This design was run with a modified .lib file in place of the original IHP SG13G2 PDK's. Gate delays, capacitances and power were changed (see the excerpt below), so these are not the results of the original IHP SG13G2. The PDK's .lef, .gds and wire RC files are unchanged.

[config.mk]
export PLATFORM = ihp-sg13g2
export DESIGN_NAME = universal_register_n_flat
export DESIGN_NICKNAME = d
export VERILOG_FILES = /design/src/rtl/universal_register_n_if.sv /design/src/rtl/universal_register_n.sv /design/src/flat_wrapper.sv
export SDC_FILE = /design/constraint.sdc
export NUM_CORES = 1
export LEC_CHECK = 0
export ABC_AREA = 1
export BUFFER_PORTS_ARGS = -buffer_cell sg13g2_buf_2
export CAP_MARGIN = 40
export CORE_MARGIN = 35
export CORE_UTILIZATION = 40
export DETAILED_ROUTE_END_ITERATION = 12
export LIB_FILES = /design/modified/sg13g2_stdcell_typ_1p20V_25C.lib
export PLACE_DENSITY_LB_ADDON = 0.1
export RECOVER_POWER = 50
export SLEW_MARGIN = 10
export SYNTH_ARGS = -nofsm -noshare
export SYNTH_HDL_FRONTEND = slang
export SYNTH_SLANG_ARGS = --single-unit
[constraint.sdc]
create_clock -name clk -period 2 [get_ports clk]
set_clock_uncertainty 0.05 [all_clocks]
set_input_delay 0.4 -clock clk [delete_from_list [all_inputs] [get_ports clk]]
set_output_delay 0.4 -clock clk [all_outputs]
set_load 0.005 [all_outputs]
[src/rtl/universal_register_n_if.sv]
// Control/data bundle for universal_register_n: the master drives operations,
// the slave (the register) returns value, flags and sequencer handshake.
interface universal_register_n_if #(
  parameter int WIDTH   = 8,
  parameter int SHAMT_W = 4
);
  logic               cl, ld, inc, dec, sr, ir, sl, il, start, dir;
  logic [WIDTH-1:0]   in;
  logic [1:0]         mode;
  logic [SHAMT_W-1:0] shamt;
  logic [WIDTH-1:0]   out;
  logic               co, zero, busy, done;

  modport master (
    output cl, ld, in, inc, dec, sr, ir, sl, il, mode, start, shamt, dir,
    input  out, co, zero, busy, done
  );
  modport slave (
    input  cl, ld, in, inc, dec, sr, ir, sl, il, mode, start, shamt, dir,
    output out, co, zero, busy, done
  );
endinterface

[src/rtl/universal_register_n.sv]
// General-purpose datapath register: clear/load/inc/dec/shift/rotate with carry
// flag, plus a multi-cycle shift-by-N sequencer with busy/done handshake.
module universal_register_n #(
  parameter int WIDTH   = 8,
  parameter int SHAMT_W = 4,
  parameter int SAT     = 0
) (
  input logic                  clk,
  input logic                  rst_n,
  universal_register_n_if.slave bus
);
  typedef enum logic {IDLE, SHIFT} state_t;
  localparam logic [1:0] M_ROT = 2'b01;
  localparam logic [1:0] M_ARI = 2'b10;

  state_t             state_q, state_d;
  logic [WIDTH-1:0]   out_q, out_d;
  logic               co_q, co_d;
  logic               busy_q, busy_d;
  logic               done_q, done_d;
  logic [SHAMT_W-1:0] count_q, count_d;
  logic               dir_q, dir_d;
  logic [1:0]         mode_q, mode_d;

  // Returns {shifted-out bit, new value}; mode 11 falls through to LOG.
  function automatic logic [WIDTH:0] shift1(input logic left, input logic [1:0] m,
                                            input logic [WIDTH-1:0] v,
                                            input logic si_r, input logic si_l);
    logic fill;
    if (!left) begin
      case (m)
        M_ROT:   fill = v[0];
        M_ARI:   fill = v[WIDTH-1];
        default: fill = si_r;
      endcase
      return {v[0], fill, v[WIDTH-1:1]};
    end else begin
      fill = (m == M_ROT) ? v[WIDTH-1] : si_l;
      return {v[WIDTH-1], v[WIDTH-2:0], fill};
    end
  endfunction

  always_comb begin
    state_d = state_q;
    out_d   = out_q;
    co_d    = co_q;
    count_d = count_q;
    dir_d   = dir_q;
    mode_d  = mode_q;
    done_d  = 1'b0;
    case (state_q)
      IDLE: begin
        if (bus.cl) begin
          out_d = '0;
          co_d  = 1'b0;
        end else if (bus.ld) begin
          out_d = bus.in;
          co_d  = 1'b0;
        end else if (bus.start) begin
          if (bus.shamt != '0) begin
            state_d = SHIFT;
            count_d = bus.shamt;
            dir_d   = bus.dir;
            mode_d  = bus.mode;
          end else begin
            done_d = 1'b1;
          end
        end else if (bus.inc) begin
          co_d  = &out_q;
          out_d = (&out_q && SAT != 0) ? out_q : out_q + 1'b1;
        end else if (bus.dec) begin
          co_d  = (out_q == '0);
          out_d = (out_q == '0 && SAT != 0) ? out_q : out_q - 1'b1;
        end else if (bus.sr) begin
          {co_d, out_d} = shift1(1'b0, bus.mode, out_q, bus.ir, bus.il);
        end else if (bus.sl) begin
          {co_d, out_d} = shift1(1'b1, bus.mode, out_q, bus.ir, bus.il);
        end
      end
      SHIFT: begin
        if (bus.cl) begin
          // abort: no completion pulse
          out_d   = '0;
          co_d    = 1'b0;
          count_d = '0;
          state_d = IDLE;
        end else begin
          {co_d, out_d} = shift1(dir_q, mode_q, out_q, bus.ir, bus.il);
          count_d = count_q - 1'b1;
          if (count_q == SHAMT_W'(1)) begin
            state_d = IDLE;
            done_d  = 1'b1;
          end
        end
      end
      default: state_d = IDLE;
    endcase
    busy_d = (state_d == SHIFT);
  end

  always_ff @(posedge clk or negedge rst_n) begin
    if (!rst_n) begin
      state_q <= IDLE;
      out_q   <= '0;
      co_q    <= 1'b0;
      busy_q  <= 1'b0;
      done_q  <= 1'b0;
      count_q <= '0;
      dir_q   <= 1'b0;
      mode_q  <= 2'b00;
    end else begin
      state_q <= state_d;
      out_q   <= out_d;
      co_q    <= co_d;
      busy_q  <= busy_d;
      done_q  <= done_d;
      count_q <= count_d;
      dir_q   <= dir_d;
      mode_q  <= mode_d;
    end
  end

  assign bus.out  = out_q;
  assign bus.co   = co_q;
  assign bus.zero = (out_q == '0);
  assign bus.busy = busy_q;
  assign bus.done = done_q;
endmodule
[src/flat_wrapper.sv]
// flat-port wrapper written by rule: the top's interface ports become plain ports
module universal_register_n_flat 
#(
  parameter int WIDTH   = 8,
  parameter int SHAMT_W = 4,
  parameter int SAT     = 0
)
  (clk, rst_n, bus_cl, bus_ld, bus_in, bus_inc, bus_dec, bus_sr, bus_ir, bus_sl, bus_il, bus_mode, bus_start, bus_shamt, bus_dir, bus_out, bus_co, bus_zero, bus_busy, bus_done);
  universal_register_n_if #(.WIDTH(WIDTH), .SHAMT_W(SHAMT_W)) bus_i ();
  input logic clk;
  input logic rst_n;
  input wire logic [$bits(bus_i.cl)-1:0] bus_cl;
  input wire logic [$bits(bus_i.ld)-1:0] bus_ld;
  input wire logic [$bits(bus_i.in)-1:0] bus_in;
  input wire logic [$bits(bus_i.inc)-1:0] bus_inc;
  input wire logic [$bits(bus_i.dec)-1:0] bus_dec;
  input wire logic [$bits(bus_i.sr)-1:0] bus_sr;
  input wire logic [$bits(bus_i.ir)-1:0] bus_ir;
  input wire logic [$bits(bus_i.sl)-1:0] bus_sl;
  input wire logic [$bits(bus_i.il)-1:0] bus_il;
  input wire logic [$bits(bus_i.mode)-1:0] bus_mode;
  input wire logic [$bits(bus_i.start)-1:0] bus_start;
  input wire logic [$bits(bus_i.shamt)-1:0] bus_shamt;
  input wire logic [$bits(bus_i.dir)-1:0] bus_dir;
  output wire logic [$bits(bus_i.out)-1:0] bus_out;
  output wire logic [$bits(bus_i.co)-1:0] bus_co;
  output wire logic [$bits(bus_i.zero)-1:0] bus_zero;
  output wire logic [$bits(bus_i.busy)-1:0] bus_busy;
  output wire logic [$bits(bus_i.done)-1:0] bus_done;
  assign bus_i.cl = bus_cl;
  assign bus_i.ld = bus_ld;
  assign bus_i.in = bus_in;
  assign bus_i.inc = bus_inc;
  assign bus_i.dec = bus_dec;
  assign bus_i.sr = bus_sr;
  assign bus_i.ir = bus_ir;
  assign bus_i.sl = bus_sl;
  assign bus_i.il = bus_il;
  assign bus_i.mode = bus_mode;
  assign bus_i.start = bus_start;
  assign bus_i.shamt = bus_shamt;
  assign bus_i.dir = bus_dir;
  assign bus_out = bus_i.out;
  assign bus_co = bus_i.co;
  assign bus_zero = bus_i.zero;
  assign bus_busy = bus_i.busy;
  assign bus_done = bus_i.done;
  universal_register_n #(.WIDTH(WIDTH), .SHAMT_W(SHAMT_W), .SAT(SAT)) u_core (.clk(clk), .rst_n(rst_n), .bus(bus_i));
endmodule
[ihp-sg13g2_excerpts/config.mk]
# Some lines of ihp-sg13g2/config.mk
# The design's config.mk overrides what is set with ?=.
export DONT_USE_CELLS += \
sg13g2_lgcp_1 \
sg13g2_sighold \
sg13g2_slgcp_1 \
sg13g2_dfrbp_2
export CORE_MARGIN ?= 17.5
export PLACE_DENSITY ?= 0.65
export MIN_ROUTING_LAYER    ?= Metal2
export MAX_ROUTING_LAYER    ?= Metal5
[ihp-sg13g2_excerpts/tech.lef]
# Some lines of ihp-sg13g2/lef/sg13g2_tech.lef
LAYER Metal2
  TYPE ROUTING ;
  DIRECTION VERTICAL ;
  PITCH 0.48 ;
  WIDTH 0.20 ;
END Metal2
LAYER Metal3
  TYPE ROUTING ;
  DIRECTION HORIZONTAL ;
  PITCH 0.42 ;
  WIDTH 0.20 ;
END Metal3
LAYER Metal4
  TYPE ROUTING ;
  DIRECTION VERTICAL ;
  PITCH 0.48 ;
  WIDTH 0.20 ;
END Metal4
LAYER Metal5
  TYPE ROUTING ;
  DIRECTION HORIZONTAL ;
  PITCH 0.42 ;
  WIDTH 0.20 ;
END Metal5
# Some lines of ihp-sg13g2/lef/sg13g2_stdcell.lef
SITE CoreSite
  CLASS CORE ;
  SIZE 0.48 BY 3.78 ;
END CoreSite
[ihp-sg13g2_excerpts/setRC.tcl]
# Some lines of ihp-sg13g2/setRC.tcl
# Resistance in kohm and capacitance in pF, per um of wire. Final timing uses extracted values instead.
set_layer_rc -layer Metal2 -resistance 2.53519E-03 -capacitance 1.69121E-04
set_layer_rc -layer Metal3 -resistance 1.54329E-03 -capacitance 1.82832E-04
set_layer_rc -layer Metal4 -resistance 6.31424E-04 -capacitance 1.66454E-04
set_layer_rc -layer Metal5 -resistance 6.84051E-04 -capacitance 8.57431E-05
set_wire_rc -signal -resistance 2.07259E-03 -capacitance 1.73072E-04
set_wire_rc -clock -resistance 2.48603E-03 -capacitance 1.44812E-04
[ihp-sg13g2_excerpts/modified/cells.lib]
/* Modified .lib (not the original IHP SG13G2 values) */
/* An excerpt, not the whole library; the values are the modified ones that the flow read. Cells:
   for some kinds of gate, the type with the most total area after synthesis. It also covers part of
   the worst setup path after layout. Delay tables are given for some arcs of that path, cut to the
   rows and columns near its slews and loads. Further tables are examples, with their first few
   index points only. Everything else is left out. */
/* /design/modified/sg13g2_stdcell_typ_1p20V_25C.lib (modified) */
library (sg13g2_stdcell_typ_1p20V_25C) {
  delay_model : table_lookup;
  capacitive_load_unit (1,pf);
  leakage_power_unit : "1pW";
  time_unit : "1ns";
  voltage_unit : "1V";
  input_threshold_pct_fall : 50;
  input_threshold_pct_rise : 50;
  nom_voltage : 1.2;
  output_threshold_pct_fall : 50;
  output_threshold_pct_rise : 50;
  slew_lower_threshold_pct_fall : 20;
  slew_lower_threshold_pct_rise : 20;
  slew_upper_threshold_pct_fall : 80;
  slew_upper_threshold_pct_rise : 80;
  power_lut_template (POWER_7x7ds1) {
    variable_1 : input_transition_time;
    variable_2 : total_output_net_capacitance;
  }
  lu_table_template (TIMING_DELAY_7x7ds1) {
    variable_1 : input_net_transition;
    variable_2 : total_output_net_capacitance;
  }
  power_lut_template (passive_POWER_7x1ds1) {
    variable_1 : input_transition_time;
  }
  cell (sg13g2_a21oi_1) {
    area : 9.072;
    cell_leakage_power : 180.874;
    pin (Y) {
      direction : "output";
      function : "!((A1*A2)+B1)";
      timing () {
        related_pin : "A1";
        timing_sense : negative_unate;
        timing_type : combinational;
        cell_rise (TIMING_DELAY_7x7ds1) {
          index_1 ("0.0186, 0.0966");
          index_2 ("0.001, 0.0234");
          values ( \
            "0.0483175, 0.184064", \
            "0.0748272, 0.217497" \
          );
        }
      }
      internal_power () {
        related_pin : "B1";
        rise_power (POWER_7x7ds1) {
          index_1 ("0.0186, 0.0966");
          index_2 ("0.001, 0.0234, 0.039");
          values ( \
            "0.00207249, 0.002486, 0.00244785", \
            "0.00201756, 0.00225601, 0.0023004" \
          );
        }
      }
    }
    pin (A1) {
      direction : "input";
      capacitance : 0.00310434;
    }
    pin (A2) {
      direction : "input";
      capacitance : 0.00314097;
    }
    pin (B1) {
      direction : "input";
      capacitance : 0.00296464;
    }
  }
  cell (sg13g2_buf_2) {
    area : 9.072;
    pin (X) {
      direction : "output";
      function : "A";
      timing () {
        related_pin : "A";
        timing_sense : positive_unate;
        timing_type : combinational;
        cell_rise (TIMING_DELAY_7x7ds1) {
          index_1 ("0.0186, 0.0966, 0.174");
          index_2 ("0.001, 0.0468");
          values ( \
            "0.0695247, 0.15649", \
            "0.11595, 0.204257", \
            "0.145989, 0.236132" \
          );
        }
      }
    }
    pin (A) {
      direction : "input";
      capacitance : 0.00322169;
    }
  }
  cell (sg13g2_buf_8) {
    area : 23.5872;
    cell_leakage_power : 831.228;
    pin (X) {
      direction : "output";
      function : "A";
    }
    pin (A) {
      direction : "input";
      capacitance : 0.0105359;
    }
  }
  cell (sg13g2_dfrbpq_1) {
    area : 48.9888;
    cell_leakage_power : 918.929;
    pin (Q) {
      direction : "output";
      function : "IQ";
      timing () {
        related_pin : "CLK";
        timing_sense : non_unate;
        timing_type : rising_edge;
        cell_fall (TIMING_DELAY_7x7ds1) {
          index_1 ("0.0186, 0.0966");
          index_2 ("0.001, 0.0234, 0.039");
          values ( \
            "0.186685, 0.253033, 0.294915", \
            "0.232192, 0.298692, 0.34074" \
          );
        }
      }
    }
    pin (CLK) {
      direction : "input";
      capacitance : 0.00246502;
      internal_power () {
        rise_power (passive_POWER_7x1ds1) {
          index_1 ("0.0186, 0.0966");
          values ( \
            "0.0118201, 0.0114067" \
          );
        }
      }
    }
    pin (D) {
      direction : "input";
      capacitance : 0.00126346;
    }
    pin (RESET_B) {
      direction : "input";
      capacitance : 0.00452713;
    }
    ff (IQ,IQN) {
      clear : "RESET_B'";
      clocked_on : "CLK";
      next_state : "D";
    }
  }
  cell (sg13g2_inv_1) {
    area : 5.4432;
    cell_leakage_power : 117.186;
    pin (Y) {
      direction : "output";
      function : "!(A)";
      timing () {
        related_pin : "A";
        timing_sense : negative_unate;
        timing_type : combinational;
        cell_rise (TIMING_DELAY_7x7ds1) {
          index_1 ("0.0966, 0.174, 0.3294");
          index_2 ("0.001, 0.0234");
          values ( \
            "0.0557668, 0.178331", \
            "0.069243, 0.225442", \
            "0.08603, 0.298322" \
          );
        }
      }
    }
    pin (A) {
      direction : "input";
      capacitance : 0.0028101;
    }
  }
  cell (sg13g2_mux2_1) {
    area : 18.144;
    cell_leakage_power : 344.875;
    pin (X) {
      direction : "output";
      function : "(!S*A0)+(S*A1)";
      timing () {
        related_pin : "A0";
        timing_sense : positive_unate;
        timing_type : combinational;
        cell_rise (TIMING_DELAY_7x7ds1) {
          index_1 ("0.0186, 0.0966, 0.174");
          index_2 ("0.001, 0.0234");
          values ( \
            "0.093315, 0.176728", \
            "0.135262, 0.219067", \
            "0.163806, 0.248666" \
          );
        }
      }
    }
    pin (A0) {
      direction : "input";
      capacitance : 0.00286397;
    }
    pin (A1) {
      direction : "input";
      capacitance : 0.00297115;
    }
    pin (S) {
      direction : "input";
      capacitance : 0.00520182;
    }
  }
  cell (sg13g2_nand2_1) {
    area : 7.2576;
    cell_leakage_power : 70.6837;
    pin (Y) {
      direction : "output";
      function : "!(A*B)";
    }
    pin (A) {
      direction : "input";
      capacitance : 0.00320338;
    }
    pin (B) {
      direction : "input";
      capacitance : 0.00330571;
    }
  }
  cell (sg13g2_nand3_1) {
    area : 9.072;
    pin (Y) {
      direction : "output";
      function : "!(A*B*C)";
      timing () {
        related_pin : "A";
        timing_sense : negative_unate;
        timing_type : combinational;
        cell_fall (TIMING_DELAY_7x7ds1) {
          index_1 ("0.0966, 0.174");
          index_2 ("0.001, 0.0234");
          values ( \
            "0.0888584, 0.277864", \
            "0.10961, 0.322981" \
          );
        }
      }
    }
    pin (A) {
      direction : "input";
      capacitance : 0.00319654;
    }
    pin (B) {
      direction : "input";
      capacitance : 0.00334053;
    }
    pin (C) {
      direction : "input";
      capacitance : 0.00330688;
    }
  }
  cell (sg13g2_nand4_1) {
    area : 10.8864;
    pin (Y) {
      direction : "output";
      function : "!(A*B*C*D)";
      timing () {
        related_pin : "D";
        timing_sense : negative_unate;
        timing_type : combinational;
        cell_fall (TIMING_DELAY_7x7ds1) {
          index_1 ("0.0966, 0.174");
          index_2 ("0.001, 0.0234");
          values ( \
            "0.139256, 0.371181", \
            "0.16192, 0.401198" \
          );
        }
      }
    }
    pin (A) {
      direction : "input";
      capacitance : 0.00318684;
    }
    pin (B) {
      direction : "input";
      capacitance : 0.00334148;
    }
    pin (C) {
      direction : "input";
      capacitance : 0.00336227;
    }
    pin (D) {
      direction : "input";
      capacitance : 0.00332927;
    }
  }
  cell (sg13g2_nor2_1) {
    area : 7.2576;
    cell_leakage_power : 111.117;
    pin (Y) {
      direction : "output";
      function : "!(A+B)";
    }
    pin (A) {
      direction : "input";
      capacitance : 0.00288865;
    }
    pin (B) {
      direction : "input";
      capacitance : 0.00277311;
    }
  }
  cell (sg13g2_nor2_2) {
    area : 10.8864;
    pin (Y) {
      direction : "output";
      function : "!(A+B)";
      timing () {
        related_pin : "A";
        timing_sense : negative_unate;
        timing_type : combinational;
        cell_rise (TIMING_DELAY_7x7ds1) {
          index_1 ("0.174, 0.3294");
          index_2 ("0.001, 0.0234");
          values ( \
            "0.104427, 0.225022", \
            "0.124098, 0.277876" \
          );
        }
      }
      timing () {
        related_pin : "B";
        timing_sense : negative_unate;
        timing_type : combinational;
        cell_rise (TIMING_DELAY_7x7ds1) {
          index_1 ("0.0186, 0.0966");
          index_2 ("0.001, 0.0234");
          values ( \
            "0.0434853, 0.139044", \
            "0.0722189, 0.186539" \
          );
        }
      }
    }
    pin (A) {
      direction : "input";
      capacitance : 0.00551315;
    }
    pin (B) {
      direction : "input";
      capacitance : 0.0053241;
    }
  }
  cell (sg13g2_o21ai_1) {
    area : 9.072;
    cell_leakage_power : 172.23;
    pin (Y) {
      direction : "output";
      function : "!((A1+A2)*B1)";
      timing () {
        related_pin : "A1";
        timing_sense : negative_unate;
        timing_type : combinational;
        cell_rise (TIMING_DELAY_7x7ds1) {
          index_1 ("0.0186, 0.0966");
          index_2 ("0.001, 0.0234");
          values ( \
            "0.0741941, 0.248226", \
            "0.105837, 0.284196" \
          );
        }
      }
      internal_power () {
        related_pin : "B1";
        rise_power (POWER_7x7ds1) {
          index_1 ("0.0186, 0.0966, 0.174");
          index_2 ("0.001, 0.0234, 0.039");
          values ( \
            "0.00205411, 0.00267701, 0.00266777", \
            "0.00186809, 0.00239073, 0.002438", \
            "0.00204793, 0.00221528, 0.00238067" \
          );
        }
      }
    }
    pin (A1) {
      direction : "input";
      capacitance : 0.00404586;
    }
    pin (A2) {
      direction : "input";
      capacitance : 0.00400872;
    }
    pin (B1) {
      direction : "input";
      capacitance : 0.00385156;
    }
  }
  cell (sg13g2_xnor2_1) {
    area : 14.5152;
    cell_leakage_power : 171.395;
    pin (Y) {
      direction : "output";
      function : "!(A^B)";
      timing () {
        related_pin : "A";
        timing_sense : non_unate;
        timing_type : combinational;
        cell_rise (TIMING_DELAY_7x7ds1) {
          index_1 ("0.0186, 0.0966, 0.174");
          index_2 ("0.001, 0.0234");
          values ( \
            "0.0407971, 0.139811", \
            "0.0614534, 0.163937", \
            "0.0742854, 0.184775" \
          );
        }
      }
    }
    pin (A) {
      direction : "input";
      capacitance : 0.0059591;
    }
    pin (B) {
      direction : "input";
      capacitance : 0.00539361;
    }
  }
}
The following results are with the modified .lib, not the original.
Word-level counts from Yosys, hierarchy flattened. Index checks and enable logic that the tools add are counted.

$add $sub $neg: 3. Equal/unequal tests: 13. Multiplexer cells: 43. Bitwise logic cells: 3. Reduce and logical (&&, ||, !) cells: 7.

Operators by type and width (count): two-way mux 8 bit (8); two-way mux 1 bit (22); two-way mux 4 bit (5); one-hot mux 8 bit (2 select lines) (1); != test 7 bit, second input constant (2); one-hot mux 1 bit (2 select lines) (5); two-way mux 9 bit (1); adder 8 x 1 -> 8 bit, second input constant (1); zero test 8 bit (1); != test 4 bit, second input constant (2); one-hot mux 4 bit (2 select lines) (1); AND reduction 4 bit (2); AND reduction 8 bit (1); subtractor 8 x 1 -> 8 bit, second input constant (1); != test 2 bit, second input constant (3); AND reduction 5 bit (1); == test 2 x 1 -> 1 bit, second input constant (2); == test 2 bit, second input constant (2); == test 4 x 1 -> 1 bit, second input constant (1); nonzero test 4 bit (1); subtractor 4 x 1 -> 4 bit, second input constant (1); NOT 1 bit (3); != test 2 x 1 -> 1 bit, second input constant (1); AND reduction 2 bit (1).

Flip-flop bits (word level): 18. Bits of input ports: 26. Word-level logic and storage cells: 77.

Depth between registers and ports, before layout.
Depth in word-level cells: 10. Gate-level depth with buffers: 10. Depth with buffers taken out: 10.

Worst setup path before layout. OpenSTA, ideal clock, no wires.

Path kind: input-to-reg. Start: in bus_dec. End: reg u_core.out_q[5], in the netlist u_core.bus.out[5]. Setup time: 0.157 ns. Arrival time: 1.380 ns. Data required time: 1.793 ns. Path slack: 0.413 ns. Cell stages on the path: 10. Path buffers: 1. Path through: inv_2 nand2_2 nor2_2 inv_2 o21ai_1 nand2_2 inv_4 buf_8 a221oi_1 a22oi_1.

Word-level cells in the longest chain between the ends: 6. Elaborated cells on any way between the ends: 8.

Ends and longest elaborated chain: from (decl) (line flat_wrapper.sv:16) `input wire logic [$bits(bus_i.dec)-1:0] bus_dec;`; two-way mux 8 bit (line universal_register_n.sv:71) `end else if (bus.dec) begin`; two-way mux 8 bit (line universal_register_n.sv:68) `end else if (bus.inc) begin`; two-way mux 8 bit (line universal_register_n.sv:59) `end else if (bus.start) begin`; two-way mux 8 bit (line universal_register_n.sv:56) `end else if (bus.ld) begin`; two-way mux 8 bit (line universal_register_n.sv:53) `if (bus.cl) begin`; one-hot mux 8 bit (2 select lines) (line universal_register_n.sv:51) `case (state_q)`; to (signal assigned) (line universal_register_n.sv:113) `out_q <= out_d;`; to (decl) (line universal_register_n.sv:17) `logic [WIDTH-1:0] out_q, out_d;`.

Several ways; a longest one is shown, not always the timed one. The select of a mux whose other input is x is not followed. A chain may end at the register's enable or synchronous reset.

Worst setup path after layout.
Start: reg u_core.out_q[1], in the netlist u_core.bus.out[1]. End: out bus_zero.

Word-level cells in the longest chain between the ends: 1.

Ends and longest elaborated chain: zero test 8 bit (line universal_register_n.sv:125) `assign bus.zero = (out_q == '0);`; to (decl) (line flat_wrapper.sv:27) `output wire logic [$bits(bus_i.zero)-1:0] bus_zero;`.

No other way between the ends.

Cells and area after synthesis, for the excerpt's cell types.
Instances and area: dfrbpq_1 (count 18, area of all instances 881.8 um^2); a21oi_1 (count 24, area of all instances 217.7 um^2); o21ai_1 (count 24, area of all instances 217.7 um^2); nand2_1 (count 29, area of all instances 210.5 um^2); inv_1 (count 30, area of all instances 163.3 um^2); nor2_1 (count 22, area of all instances 159.7 um^2); nor2_2 (count 7, area of all instances 76.2 um^2); xnor2_1 (count 5, area of all instances 72.6 um^2); nand3_1 (count 5, area of all instances 45.4 um^2); nand4_1 (count 3, area of all instances 32.7 um^2); buf_8 (count 1, area of all instances 23.6 um^2); mux2_1 (count 1, area of all instances 18.1 um^2); other types (12) (count 54, area of all instances 593.0 um^2); all cells (count 223, area of all instances 2712.2 um^2).

Slew, load and delay along the final worst setup path. With extracted wires. A load is pins plus wire; the timer also models wire resistance, so a delay can differ from the table's value at that load.

Path kind: reg-to-output. Launch clock arrival: 0.2431 ns.

Arc by arc: dfrbpq_1 (pins CLK -> Q, edge in and out rise -> fall, wire delay to the input 0.0000 ns, input slew 0.0516 ns, output load 0.0230 pF, arc delay 0.2709 ns, arrival at the output 0.5140 ns); nor2_2 (pins B -> Y, edge in and out fall -> rise, wire delay to the input 0.0003 ns, input slew 0.0932 ns, output load 0.0186 pF, arc delay 0.1601 ns, arrival at the output 0.6744 ns); nand4_1 (pins D -> Y, edge in and out rise -> fall, wire delay to the input 0.0002 ns, input slew 0.1412 ns, output load 0.0124 pF, arc delay 0.2727 ns, arrival at the output 0.9472 ns); nor2_2 (pins A -> Y, edge in and out fall -> rise, wire delay to the input 0.0002 ns, input slew 0.2186 ns, output load 0.0109 pF, arc delay 0.1676 ns, arrival at the output 1.1150 ns); nand3_1 (pins A -> Y, edge in and out rise -> fall, wire delay to the input 0.0001 ns, input slew 0.1142 ns, output load 0.0068 pF, arc delay 0.1442 ns, arrival at the output 1.2593 ns); inv_1 (pins A -> Y, edge in and out fall -> rise, wire delay to the input 0.0000 ns, input slew 0.1206 ns, output load 0.0038 pF, arc delay 0.0764 ns, arrival at the output 1.3357 ns); buf_2 (pins A -> X, edge in and out rise -> rise, wire delay to the input 0.0000 ns, input slew 0.0589 ns, output load 0.0085 pF, arc delay 0.1078 ns, arrival at the output 1.4435 ns).

Arrival time: 1.4437 ns. Data required time: 1.5500 ns. Path slack: 0.1063 ns.

The following results are with the modified .lib, not the original.
==> summary.txt <==
Status
  – Run status: completed

Setup path
  – Reg2Reg Depth: 9
  – Worst Path Arrival: 1.44 ns
  – Worst reg-to-reg setup slack: 0.34 ns
  – CP Class: reg -> out
  – FF-to-FF Start: u_core.state_q
  – WP data required: 1.55 ns
  – Critical Path Fanout Max: 5
  – Worst Setup Start Kind: register
  – Crit Reg-Reg Endpoint: u_core.bus.out[4]
  – Crit. End Element: output port

CTS
  – CTS Buf Count: 5
  – Clock Sinks: 18
  – Hold_buf cts: 0
  – Clock latency on the worst-skew pair: ~0.24 ns
  – Worst-path clk slew: 0.05 ns
  – Longest Clk Path Bufs: 2
  – Root Buffer: buf_4
  – Setup Buffers After CTS: 0
  – H-Tree Depth: 2
  – Post-CTS resize count: 0
  – CTS tree: built

Placement
  – Detail Placement HPWL: 6170 µm
  – Worst slack at placement: ~0.19 ns
  – RePlAce Congestion: 0.517
  – PortBufs: 37
  – Placed cell count: roughly 280
  – Placed cell area: roughly 3200 µm²

Global routing
  – Total track usage: 4.18%
  – Gr ovfl total: 0
  – Global-route wire length before repair: ~11000 µm
  – Initial antenna violation count: 0
  – Vias in the first global route: 1746
  – Pin count of the biggest net entering global routing: 9

Detailed routing
  – Via Count: 1706
  – Final WL: ~7300 µm
  – Wirelength per Cell: ~25 µm
  – Number of routed nets with antenna violations: 0
  – Drt via density: around 6
  – Initial DRC Count: between 90 and 100
  – Post-route DRC: 0
  – Drt pass-1 iters: 4

Worst hold path
  – Hold Path Class: in -> reg
  – Endpoint of the worst hold path: u_core.mode_q[1]
  – Hold Crit Depth: 3
  – HP Start: bus_mode[1]

Floorplanning
  – Tap Count: 0
  – Core Area: 6520 µm²
  – Site Rows: 21
  – Die height: ~150 µm
  – Die ar.: 23200 µm²
  – Initial Util: 41.6%
  – Die W: between 150 and 200 µm
  – Io pins: 38

Logic synthesis
  – Avg Inst Size Synth: between 10 and 15 µm²
  – Synth Cell Area: around 2700 µm²
  – Syn_nets: between 200 and 250
  – Yosys cell types: 24
  – Yosys warning total: 1
  – Gate Count Post-Synth: 223
  – Synthesis-stage register bit count: 18
  – Register area share after synthesis: about a third

Timing
  – Max-slew headroom: a little under nine tenths
  – Final WS setup: roughly 0.11 ns
  – Slew Viols, Final: 0
  – Max Freq: approximately 0.53 GHz
  – Part of the cycle the worst path needs: roughly 95%
  – Max-fanout violation count: 0
  – Post-Route Setup TNS: 0 ns
  – RSZ-0062 raised after global routing: false
  – Slew @ Worst Pin: ~0.37 ns
  – Final setup viols: 0
  – Fin. Hold Viols: 0
  – Final min period: around 1.9 ns

Final layout
  – Fin area: roughly 3300 µm²
  – Post-route insts no fill: approximately 290
  – Diodes inserted: 0
  – Share of cells above drive strength 1: 20.1%
  – Final #Nets: ~310
  – Area Overhead vs Synth: 20.2%

Power
  – Worst VDD drop: between 3 and 4 mV
  – Leak: between 200 and 300 nW
  – Pwr Density: 341 nW/µm²

Flow run
  – # Max-Cap Violations: 0
==> registers in the layout, summed over array words and instances, names as in the netlist <==
register and flops:
u_core.dir_q 1, u_core.count_q 4, u_core.bus.done 1, u_core.mode_q 2, u_core.state_q 1, u_core.bus.co 1
u_core.bus.out 8
==> worst max-delay path, stage by stage, from the launching register on <==
cell	delay, ns
dfrbpq_1	0.27
nor2_2	0.16
nand4_1	0.27
nor2_2	0.17
nand3_1	0.14
inv_1	0.08
buf_2	0.11
==> how the worst max path moves through the flow <==
stage | from | end | slack [ns] | depth (start not counted)
floorplan | u_core.bus.out[0] | bus_zero | 0.41 | 5
global placement | bus_cl | u_core.bus.out[4] | 0.22 | 9
detailed placement | bus_cl | u_core.bus.out[7] | 0.19 | 10
CTS | u_core.bus.out[1] | bus_zero | 0.05 | 6
global route | u_core.bus.out[1] | bus_zero | 0.0005 | 6
finish | u_core.bus.out[1] | bus_zero | 0.11 | 6
==> cell type report <==
class / count / area, µm²
Clock buffer: 7 / 87.1
Fill cell: 424 / 3260
Timing Repair Buffer: 59 / 484
Inverter: 40 / 247
Sequential cell: 18 / 882
Multi-Input combinational cell: 164 / 1560
==> cells in the final DEF (no fill, tap or decap), drive strengths merged <==
cell type,count
nor2b,6
nand3,5
nor4,5
nor3,7
buf,66
nand4,3
dfrbpq,18
inv,40
a21o,3
nand2,32
mux2,1
nand3b,1
o21ai,24
a221oi,10
a22oi,9
a21oi,24
xnor2,5
nor2,29
==> power breakdown <==
group / internal, W / total (W) / switching, W
clock: 0.0000698 / 0.000155 / 0.0000847
sequential: 0.000615 / 0.000658 / 0.0000430
combinational: 0.000104 / 0.000298 / 0.000194
total: 0.000788 / 0.00111 / 0.000322
==> metrics by stage <==
| step | power, W | utilization, % | hold slack, ns |
|---|---|---|---|
| floorplan | 0.000844 | - | 0.296 |
| global placement | 0.000966 | 48.7 | 0.319 |
| detailed placement | 0.000962 | 48.7 | 0.319 |
| CTS | 0.00111 | 50.0 | 0.329 |
| global route | 0.00118 | 50.0 | 0.335 |
| finish | 0.00111 | 50.0 | 0.334 |
==> cells by family (layout without fill, tap and decap cells) <==
kind of cell / after synthesis / count (layout) / synth area share [%]
xor gates and xnor gates: 5 / 5 / 2.68
and+or+nand+nor: 88 / 88 / 27.8
AOI/OAI and AO/OA: 70 / 70 / 26.4
buffers and inverters: 41 / 106 / 9.97
muxes: 1 / 1 / 0.669
DFF: 18 / 18 / 32.5
==> cell usage after synthesis <==
| cell | number | share of area [%] |
|---|---|---|
| inv_4 | 3 | 1.2 |
| nand3b_1 | 1 | 0.47 |
| a221oi_1 | 10 | 5.4 |
| a21oi_1 | 24 | 8.0 |
| a21o_1 | 3 | 1.4 |
| nor2b_1 | 5 | 1.7 |
| nand2_2 | 3 | 1.2 |
| nand4_1 | 3 | 1.2 |
| nor4_1 | 5 | 2.0 |
| nor2_2 | 7 | 2.8 |
| nor2_1 | 22 | 5.9 |
| xnor2_1 | 5 | 2.7 |
| o21ai_1 | 24 | 8.0 |
| inv_1 | 30 | 6.0 |
| nor3_1 | 6 | 2.0 |
| mux2_1 | 1 | 0.67 |
| dfrbpq_1 | 18 | 33 |
| a22oi_1 | 9 | 3.6 |
| nor2b_2 | 1 | 0.47 |
| nand2_1 | 29 | 7.8 |
| buf_8 | 1 | 0.87 |
| nand3_1 | 5 | 1.7 |
| nor3_2 | 1 | 0.60 |
| inv_2 | 7 | 1.9 |
==> routing by layer <==
| metal | part of all wire [%] | wire length (µm) | vias to the layer above | global-route usage [%] |
|---|---|---|---|---|
| Metal5 | 0 | 0 | - | 0 |
| Metal4 | 2.1 | 149 | 0 | 0 |
| Metal3 | 50 | 3620 | 29 | 7.77 |
| Metal2 | 48 | 3500 | 768 | 9.03 |
| Metal1 | - | - | 909 | - |
Note: power is estimated with default switching activity, not from simulation.
